==> src/rtl/control_path_master_if.sv <==
// Signal bundle between host, control-path bus master and slave.
// The master modport is the FSM's view; slave is the opposite side.
interface control_path_master_if #(
    parameter int ADDR_W = 8,
    parameter int DATA_W = 8
);
    logic              req;
    logic              wr;
    logic [ADDR_W-1:0] addr_in;
    logic [DATA_W-1:0] wdata_in;
    logic              rdy1;
    logic [1:0]        resp1;
    logic              split;
    logic [DATA_W-1:0] rdata_in;
    logic              start;
    logic              mwrite;
    logic [ADDR_W-1:0] maddr;
    logic [DATA_W-1:0] mwdata;
    logic [DATA_W-1:0] rdata;
    logic              busy;
    logic              done;
    logic              err;
    logic [1:0]        err_code;
    logic [3:0]        retries;

    modport master (
        input  req, wr, addr_in, wdata_in,
        input  rdy1, resp1, split, rdata_in,
        output start, mwrite, maddr, mwdata,
        output rdata, busy, done, err,
        output err_code, retries
    );

    modport slave (
        output req, wr, addr_in, wdata_in,
        output rdy1, resp1, split, rdata_in,
        input  start, mwrite, maddr, mwdata,
        input  rdata, busy, done, err,
        input  err_code, retries
    );
endinterface

==> src/rtl/control_path_master.sv <==
// Bus-master FSM: issues one transfer, handles RETRY/SPLIT/ERROR
// responses and a wait timeout, reports done/err back to the host.
module control_path_master #(
    parameter int ADDR_W    = 8,
    parameter int DATA_W    = 8,
    parameter int MAX_RETRY = 3,
    parameter int TIMEOUT   = 15
) (
    input logic                   clk,
    input logic                   rst,
    control_path_master_if.master bus
);
    typedef enum logic [2:0] {
        IDLE, REQ, WAIT, BACKOFF, SPLITW, DONE, ERR
    } state_t;

    localparam logic [1:0] RSP_RETRY  = 2'b01;
    localparam logic [1:0] RSP_ERROR  = 2'b10;
    localparam logic [1:0] RSP_SPLIT  = 2'b11;
    localparam logic [1:0] EC_RETRY   = 2'b01;
    localparam logic [1:0] EC_SLAVE   = 2'b10;
    localparam logic [1:0] EC_TIMEOUT = 2'b11;
    localparam logic [7:0] TMO        = 8'(TIMEOUT);
    localparam logic [3:0] MAXR       = 4'(MAX_RETRY);

    state_t            state_q, state_d;
    logic [7:0]        timer_q, timer_d;
    logic              bo_q, bo_d;
    logic [3:0]        retries_q, retries_d;
    logic              mwrite_q, mwrite_d;
    logic [ADDR_W-1:0] maddr_q, maddr_d;
    logic [DATA_W-1:0] mwdata_q, mwdata_d;
    logic [DATA_W-1:0] rdata_q, rdata_d;
    logic [1:0]        err_code_q, err_code_d;
    logic              start_q, start_d;
    logic              busy_q, busy_d;
    logic              done_q, done_d;
    logic              err_q, err_d;

    // Next-state, datapath updates and Moore outputs of the next state
    always_comb begin
        state_d    = state_q;
        timer_d    = timer_q;
        bo_d       = bo_q;
        retries_d  = retries_q;
        mwrite_d   = mwrite_q;
        maddr_d    = maddr_q;
        mwdata_d   = mwdata_q;
        rdata_d    = rdata_q;
        err_code_d = err_code_q;

        unique case (state_q)
            IDLE: begin
                if (bus.req) begin
                    mwrite_d  = bus.wr;
                    maddr_d   = bus.addr_in;
                    mwdata_d  = bus.wdata_in;
                    retries_d = '0;
                    state_d   = REQ;
                end
            end
            REQ: begin
                timer_d = '0;
                state_d = WAIT;
            end
            WAIT: begin
                if (bus.resp1 == RSP_ERROR) begin
                    err_code_d = EC_SLAVE;
                    state_d    = ERR;
                end else if (bus.resp1 == RSP_RETRY) begin
                    if (retries_q == MAXR) begin
                        err_code_d = EC_RETRY;
                        state_d    = ERR;
                    end else begin
                        retries_d = retries_q + 4'd1;
                        bo_d      = 1'b0;
                        state_d   = BACKOFF;
                    end
                end else if (bus.resp1 == RSP_SPLIT) begin
                    timer_d = '0;
                    state_d = SPLITW;
                end else if (bus.rdy1) begin
                    if (!mwrite_q) begin
                        rdata_d = bus.rdata_in;
                    end
                    state_d = DONE;
                end else begin
                    timer_d = timer_q + 8'd1;
                    if (timer_d == TMO) begin
                        err_code_d = EC_TIMEOUT;
                        state_d    = ERR;
                    end
                end
            end
            BACKOFF: begin
                if (bo_q) begin
                    state_d = REQ;
                end else begin
                    bo_d = 1'b1;
                end
            end
            SPLITW: begin
                if (bus.split) begin
                    state_d = REQ;
                end else begin
                    timer_d = timer_q + 8'd1;
                    if (timer_d == TMO) begin
                        err_code_d = EC_TIMEOUT;
                        state_d    = ERR;
                    end
                end
            end
            DONE:    state_d = IDLE;
            ERR:     state_d = IDLE;
            default: state_d = IDLE;
        endcase

        start_d = (state_d == REQ);
        busy_d  = (state_d != IDLE);
        done_d  = (state_d == DONE);
        err_d   = (state_d == ERR);
    end

    // State and output registers with synchronous active-low reset
    always_ff @(posedge clk) begin
        if (!rst) begin
            state_q    <= IDLE;
            timer_q    <= '0;
            bo_q       <= 1'b0;
            retries_q  <= '0;
            mwrite_q   <= 1'b0;
            maddr_q    <= '0;
            mwdata_q   <= '0;
            rdata_q    <= '0;
            err_code_q <= '0;
            start_q    <= 1'b0;
            busy_q     <= 1'b0;
            done_q     <= 1'b0;
            err_q      <= 1'b0;
        end else begin
            state_q    <= state_d;
            timer_q    <= timer_d;
            bo_q       <= bo_d;
            retries_q  <= retries_d;
            mwrite_q   <= mwrite_d;
            maddr_q    <= maddr_d;
            mwdata_q   <= mwdata_d;
            rdata_q    <= rdata_d;
            err_code_q <= err_code_d;
            start_q    <= start_d;
            busy_q     <= busy_d;
            done_q     <= done_d;
            err_q      <= err_d;
        end
    end

    assign bus.start    = start_q;
    assign bus.mwrite   = mwrite_q;
    assign bus.maddr    = maddr_q;
    assign bus.mwdata   = mwdata_q;
    assign bus.rdata    = rdata_q;
    assign bus.busy     = busy_q;
    assign bus.done     = done_q;
    assign bus.err      = err_q;
    assign bus.err_code = err_code_q;
    assign bus.retries  = retries_q;
endmodule
==> src/flat_wrapper.sv <==
// flat-port wrapper written by rule: the top's interface ports become plain ports
module control_path_master_flat 
#(
    parameter int ADDR_W    = 8,
    parameter int DATA_W    = 8,
    parameter int MAX_RETRY = 3,
    parameter int TIMEOUT   = 15
)
  (clk, rst, bus_req, bus_wr, bus_addr_in, bus_wdata_in, bus_rdy1, bus_resp1, bus_split, bus_rdata_in, bus_start, bus_mwrite, bus_maddr, bus_mwdata, bus_rdata, bus_busy, bus_done, bus_err, bus_err_code, bus_retries);
  control_path_master_if #(.ADDR_W(ADDR_W), .DATA_W(DATA_W)) bus_i ();
  input logic clk;
  input logic rst;
  input wire logic [$bits(bus_i.req)-1:0] bus_req;
  input wire logic [$bits(bus_i.wr)-1:0] bus_wr;
  input wire logic [$bits(bus_i.addr_in)-1:0] bus_addr_in;
  input wire logic [$bits(bus_i.wdata_in)-1:0] bus_wdata_in;
  input wire logic [$bits(bus_i.rdy1)-1:0] bus_rdy1;
  input wire logic [$bits(bus_i.resp1)-1:0] bus_resp1;
  input wire logic [$bits(bus_i.split)-1:0] bus_split;
  input wire logic [$bits(bus_i.rdata_in)-1:0] bus_rdata_in;
  output wire logic [$bits(bus_i.start)-1:0] bus_start;
  output wire logic [$bits(bus_i.mwrite)-1:0] bus_mwrite;
  output wire logic [$bits(bus_i.maddr)-1:0] bus_maddr;
  output wire logic [$bits(bus_i.mwdata)-1:0] bus_mwdata;
  output wire logic [$bits(bus_i.rdata)-1:0] bus_rdata;
  output wire logic [$bits(bus_i.busy)-1:0] bus_busy;
  output wire logic [$bits(bus_i.done)-1:0] bus_done;
  output wire logic [$bits(bus_i.err)-1:0] bus_err;
  output wire logic [$bits(bus_i.err_code)-1:0] bus_err_code;
  output wire logic [$bits(bus_i.retries)-1:0] bus_retries;
  assign bus_i.req = bus_req;
  assign bus_i.wr = bus_wr;
  assign bus_i.addr_in = bus_addr_in;
  assign bus_i.wdata_in = bus_wdata_in;
  assign bus_i.rdy1 = bus_rdy1;
  assign bus_i.resp1 = bus_resp1;
  assign bus_i.split = bus_split;
  assign bus_i.rdata_in = bus_rdata_in;
  assign bus_start = bus_i.start;
  assign bus_mwrite = bus_i.mwrite;
  assign bus_maddr = bus_i.maddr;
  assign bus_mwdata = bus_i.mwdata;
  assign bus_rdata = bus_i.rdata;
  assign bus_busy = bus_i.busy;
  assign bus_done = bus_i.done;
  assign bus_err = bus_i.err;
  assign bus_err_code = bus_i.err_code;
  assign bus_retries = bus_i.retries;
  control_path_master #(.ADDR_W(ADDR_W), .DATA_W(DATA_W), .MAX_RETRY(MAX_RETRY), .TIMEOUT(TIMEOUT)) u_core (.clk(clk), .rst(rst), .bus(bus_i));
endmodule
==> config.mk <==
export PLATFORM = asap7
export DESIGN_NAME = control_path_master_flat
export DESIGN_NICKNAME = d
export VERILOG_FILES = /design/src/rtl/control_path_master_if.sv /design/src/rtl/control_path_master.sv /design/src/flat_wrapper.sv
export SDC_FILE = /design/constraint.sdc
export NUM_CORES = 1
export LEC_CHECK = 0
export BUFFER_PORTS_ARGS = -buffer_cell BUFx2_ASAP7_75t_R
export CORE_ASPECT_RATIO = 1.5
export CORE_UTILIZATION = 50
export CORNER = BC
export DETAILED_ROUTE_END_ITERATION = 16
export PLACE_DENSITY = 0.87
export SLEW_MARGIN = 40
export SYNTH_ARGS = -nofsm -noshare
export SYNTH_HDL_FRONTEND = slang
export SYNTH_SLANG_ARGS = --single-unit
==> constraint.sdc <==
# times in ps, capacitances in fF
create_clock -name clk -period 580 [get_ports clk]
set_input_delay 145 -clock clk [delete_from_list [all_inputs] [get_ports clk]]
set_output_delay 145 -clock clk [all_outputs]
set_load 2 [all_outputs]
== After elaboration in Yosys (flattened, before gate mapping) ==
Cells that the tools add are included.

* Register bits after elaboration: 47
* Input bits: 32
* Output and inout bits: 35
* Logic and storage cells: 86

* Add/subtract/negate cells: 2
* Eq/ne operators: 22
* Muxes and demuxes: 33
* Bitwise logic cells: 4
* Reductions and logical operators: 12

{| class="wikitable"
|+ Operators with widths
! operator !! number
|-
| 8-bit two-way mux || 5
|-
| 3-bit two-way mux || 9
|-
| 8-bit case mux with 3 select lines || 1
|-
| 4-bit two-way mux || 4
|-
| 3-bit case mux with 5 select lines || 1
|-
| 5-bit AND reduction || 3
|-
| 2-bit two-way mux || 7
|-
| 2-bit != test, second input constant || 5
|-
| 3-bit == test, second input constant || 3
|-
| 8-bit by 1-bit adder with 8-bit output, second input constant || 1
|-
| 8-bit by 4-bit == test with 1-bit output, second input constant || 1
|-
| 4-bit by 2-bit != test with 1-bit output, second input constant || 2
|-
| 4-bit case mux with 2 select lines || 1
|-
| 3-bit by 1-bit == test with 1-bit output, second input constant || 2
|-
| 3-bit by 2-bit == test with 1-bit output, second input constant || 2
|-
| 6-bit AND reduction || 1
|-
| 2-bit nonzero test || 3
|-
| 3-bit nonzero test || 2
|-
| 4-bit by 1-bit adder with 4-bit output, second input constant || 1
|-
| 2-bit == test, second input constant || 2
|-
| 4-bit by 2-bit == test with 1-bit output, second input constant || 1
|-
| 4-bit by 3-bit != test with 1-bit output, second input constant || 1
|-
| 1-bit inverter || 4
|-
| 2-bit case mux with 2 select lines || 1
|-
| 8 further kinds || 10
|}

== Logic depth before layout (Yosys ltp) ==
* Depth in word-level cells: 9
* Mapped depth: 8
* Gate-level depth less buffers: 6

== Worst setup path before layout ==
No wires, ideal clock.

* Path type: in2reg
* Start: input bus_resp1[1]
* End: register u_core.timer_q[0]
* Library setup time: 15.2 ps
* Data arrival time: 271.6 ps
* Data required time: 564.8 ps
* Path slack: 293.2 ps
* Stages: 7
* Path buffers: 2
* Cell sequence: BUFx6f -> AND2x4 -> OR4x1 -> OA31x2 -> BUFx12f -> NAND2x1 -> AND3x2

* Word-level cells in the longest chain between the ends: 5
* Elaborated cells on any way between the ends: 11
* Classes of those cells: eq/ne (6); mux (4); reduce/logical (1)

{| class="wikitable"
|+ RTL lines
! item !! RTL line !! text
|-
| start: declaration || flat_wrapper.sv:18 || <nowiki>input wire logic [$bits(bus_i.resp1)-1:0] bus_resp1;</nowiki>
|-
| 2-bit == test || control_path_master.sv:79 || <nowiki>end else if (bus.resp1 == RSP_SPLIT) begin</nowiki>
|-
| 8-bit two-way mux || control_path_master.sv:79 ||
|-
| 8-bit two-way mux || control_path_master.sv:70 || <nowiki>end else if (bus.resp1 == RSP_RETRY) begin</nowiki>
|-
| 8-bit two-way mux || control_path_master.sv:67 || <nowiki>if (bus.resp1 == RSP_ERROR) begin</nowiki>
|-
| 8-bit case mux with 3 select lines || control_path_master.sv:52 || <nowiki>unique case (state_q)</nowiki>
|-
| end signal: assignment || control_path_master.sv:142 || <nowiki>timer_q <= timer_d;</nowiki>
|-
| end: declaration || control_path_master.sv:27 || <nowiki>logic [7:0] timer_q, timer_d;</nowiki>
|}

Several ways; a longest one is shown, not always the timed one. The select of a mux whose other input is x is not followed.
A chain may end at the register's enable or synchronous reset.

== Worst setup path after layout ==
* Start: register u_core.mwrite_q, in the netlist u_core.bus.mwrite
* End: output bus_mwrite

{| class="wikitable"
|+ RTL lines
! item !! RTL line !! text
|-
| start: declaration || control_path_master.sv:30 || <nowiki>logic mwrite_q, mwrite_d;</nowiki>
|-
| start signal: assignment || control_path_master.sv:145 || <nowiki>mwrite_q <= mwrite_d;</nowiki>
|-
| end: declaration || flat_wrapper.sv:22 || <nowiki>output wire logic [$bits(bus_i.mwrite)-1:0] bus_mwrite;</nowiki>
|}

No word-level cell between the ends.

==> summary.txt <==
Outcome
  • Status: completed

Final layout
  • Final nets: 368
  • Core Util, Final: 0.612
  • Share of cells above drive strength 1: 0.501
  • Final cell count without fillers: 411
  • Ant. Diodes: 0
  • Area delta synth->final: 18.8%

Drt
  • Vias per cell: 6.36
  • Number of DRC markers in iteration 0: 66
  • Vias: 2616
  • Final wirelength: 682 µm
  • Drt pass-1 iters: 3
  • Drc violations: 0
  • Final ANT Viol Nets: 0
  • Per-cell routed wire length: 1.66 µm

Floorplanning
  • Initial Util: 0.515
  • Die width: 8.83 µm
  • FP Rows: 37
  • Core box area: 68.0 µm²
  • I/O pins: 67
  • Die area: 108 µm²
  • Die Y: 12.2 µm

Critical path
  • Critical-path cell list: INVx1 > BUFx2
  • CP required: 435 ps
  • Crit path max-delay family: flip-flops
  • CP Buf/Inv Count: 2
  • Crit path max fanout: 10
  • Slowest stage cell, crit path: DFFHQNx1
  • Delay of the slowest critical-path stage: 61 ps
  • Kind of end point of the critical path: primary output
  • CP arrival: 135 ps
  • Crit Path Category: reg -> out
  • Nature of the critical path startpoint: flip-flop

Synthesis
  • Yosys warning total: 1
  • Synth Cell Area: 35.0 µm²
  • Synth Register Bits: 47
  • Post-Synthesis Cells: 277
  • Post-synthesis cell type count: 35
  • Share of flip-flops with an asynchronous set or reset: 0
  • Top FF cell, synth: DFFHQNx1
  • Syn Area/Cell: 0.126 µm²
  • Sequential area share after synthesis: 0.392
  • Syn_nets: 309

Global route
  • Largest net degree at the start of global routing: 45
  • Gr ovfl total: 0
  • First-pass GRT wire length: 1100 µm
  • Total GRT Usage: 0.0788
  • Vias in the first global route: 2451

STA
  • Period minus WS final: 280 ps
  • Final Cycle Share: 0.482
  • TNS Setup: 0 ps
  • Max Freq: 3570 MHz
  • Final setup viols: 0
  • Worst slew pin tran: 103 ps
  • Max_slew headroom: 0.678
  • RSZ-0062 raised after global routing: false
  • Worst Skew: 4.32 ps
  • Setup ws final: 300 ps
  • Final Hold Fails: 0
  • Slew Limit Fails: 0

CTS
  • Hold buffer count at cts: 0
  • H-Tree Depth: 2
  • Setup Buffers After CTS: 0
  • CTS Sinks: 47
  • Root buf cell: BUFx2
  • Reg clk slew, reported paths: 30 ps
  • CTS tree: done
  • CTS Buf Count: 5
  • Clock Latency Late Sink: 41 ps
  • PostCTS Resize Cnt: 0
  • Clock tree buffer depth: 2

Power
  • Cell Pwr Density: 7020 nW/µm²
  • Tot Pwr: 0.000292 W
  • Leakage power: 26.8 nW
  • Worst vdd ir: 1.68 mV

Placed design
  • IO Port Bufs: 66
  • Placed cell count: 403
  • Post-DP HPWL: 512 µm
  • GP Congestion: 0.508
  • Place WS: 276 ps

Flow run
  • Max-cap violation count: 0

Min path
  • Hold WC Path Type: reg -> reg
## state kept, by name, summed over array words and instances, names as in the netlist
signal / cells
u_core.bus.maddr: 8
u_core.bus.mwdata: 8
u_core.bus.rdata: 8
u_core.timer_q: 8
u_core.bus.retries: 4
u_core.state_q: 3
u_core.bus.err_code: 2
u_core.bo_q: 1
u_core.bus.busy: 1
u_core.bus.done: 1
u_core.bus.err: 1
u_core.bus.mwrite: 1
u_core.bus.start: 1
## per-stage QoR
stage / instance area, µm² / hold slack [ps]
finish: 41.6 / 52.9
floorplan: 35.0 / 49.7
global route: 41.6 / 54.0
global placement: 40.5 / 51.2
CTS: 41.6 / 52.9
detailed placement: 40.5 / 51.2
## layout by cell type, fill, tap and decap left out, drive strengths merged
cell / Yosys / routed
AO31: 1 / 1
AOI211: 1 / 1
OA31: 2 / 2
OR5: 1 / 1
NAND2: 8 / 8
OR3: 5 / 5
INV: 50 / 50
AO221: 2 / 2
AND2: 11 / 11
NOR3: 3 / 3
AO32: 1 / 1
OAI21: 1 / 1
AND3: 14 / 14
OR2: 21 / 21
OA21: 12 / 12
AO21: 20 / 20
NOR2: 8 / 8
DFFHQN: 47 / 47
OA211: 28 / 28
AND4: 15 / 15
AOI21: 7 / 7
XNOR2: 3 / 3
OR4: 2 / 2
BUF: 14 / 74
## cell type report
type                       count  area [µm²]
fill                         353        26.4
multi-input combinational    166        17.5
sequential                    47        13.7
timing repair buffer          66        4.81
inverter                      50        2.30
tap                           74        2.16
clock buffer                   8        1.06
## report_power, final
| part | internal (W) | switching [W] |
|---|---|---|
| Sequential | 0.000134 | 0.00000500 |
| Clock | 0.0000469 | 0.0000393 |
| Combinational | 0.0000321 | 0.0000349 |
## kinds of logic (layout without fill, tap and decap cells)
logic type	Yosys count	after routing	share of synthesized area
AND/OR/NAND/NOR	88	88	0.247
AO/OA/AOI/OAI	75	75	0.241
buffers and inverters	64	124	0.107
flip-flops	47	47	0.392
XOR/XNOR	3	3	0.0137
## cells in the mapped netlist, types with 2 or more instances
library cell  count  share of area
OR3x1             3         0.0075
INVx2             3         0.0050
OA21x2           12          0.035
OR2x2            20          0.050
INVx1            46          0.057
OR3x2             2         0.0058
OA31x2            2          0.012
AOI21x1           7          0.023
AO221x1           2         0.0083
NAND2x1           7          0.017
XNOR2x2           3          0.014
NOR3x1            3          0.014
OR4x1             2         0.0058
DFFHQNx1         47           0.39
BUFx3             2         0.0050
AO21x1           20          0.050
AND4x1            6          0.017
AND3x1           13          0.032
NOR2x1            8          0.020
BUFx2             8          0.017
AND2x2            8          0.020
AND4x2            9          0.030
BUFx6f            3          0.012
AND2x4            3          0.012
OA211x2          28          0.093
## final timing paths
kind / start / end / slack (ps) / depth (start not counted)
setup reg to reg: u_core.state_q[2] / u_core.bus.busy / 367 / 5
setup / recovery: u_core.bus.mwrite / bus_mwrite / 300 / 2
hold reg to reg: u_core.bus.mwdata[3] / u_core.bus.mwdata[3] / 53 / 2
hold / removal: u_core.bus.mwdata[3] / u_core.bus.mwdata[3] / 53 / 2
## worst reg2reg max path, stage delays in order, from the launching register on
cell      delay [ps]
DFFHQNx1          60
AND2x4            24
AND3x1            53
AO221x1           32
OR2x2             17
OA31x2            18
## metal layers
| metal | vias to the layer above | global-route usage | routed length [µm] |
|---|---|---|---|
| M7 | - | 0 | 0 |
| M6 | 0 | 0 | 0 |
| M5 | 0 | 0.0274 | 34 |
| M4 | 39 | 0.0238 | 63 |
| M3 | 150 | 0.172 | 343 |
| M2 | 1371 | 0.159 | 240 |
| M1 | 1056 | - | - |
Power figures use the tool's default switching activity.
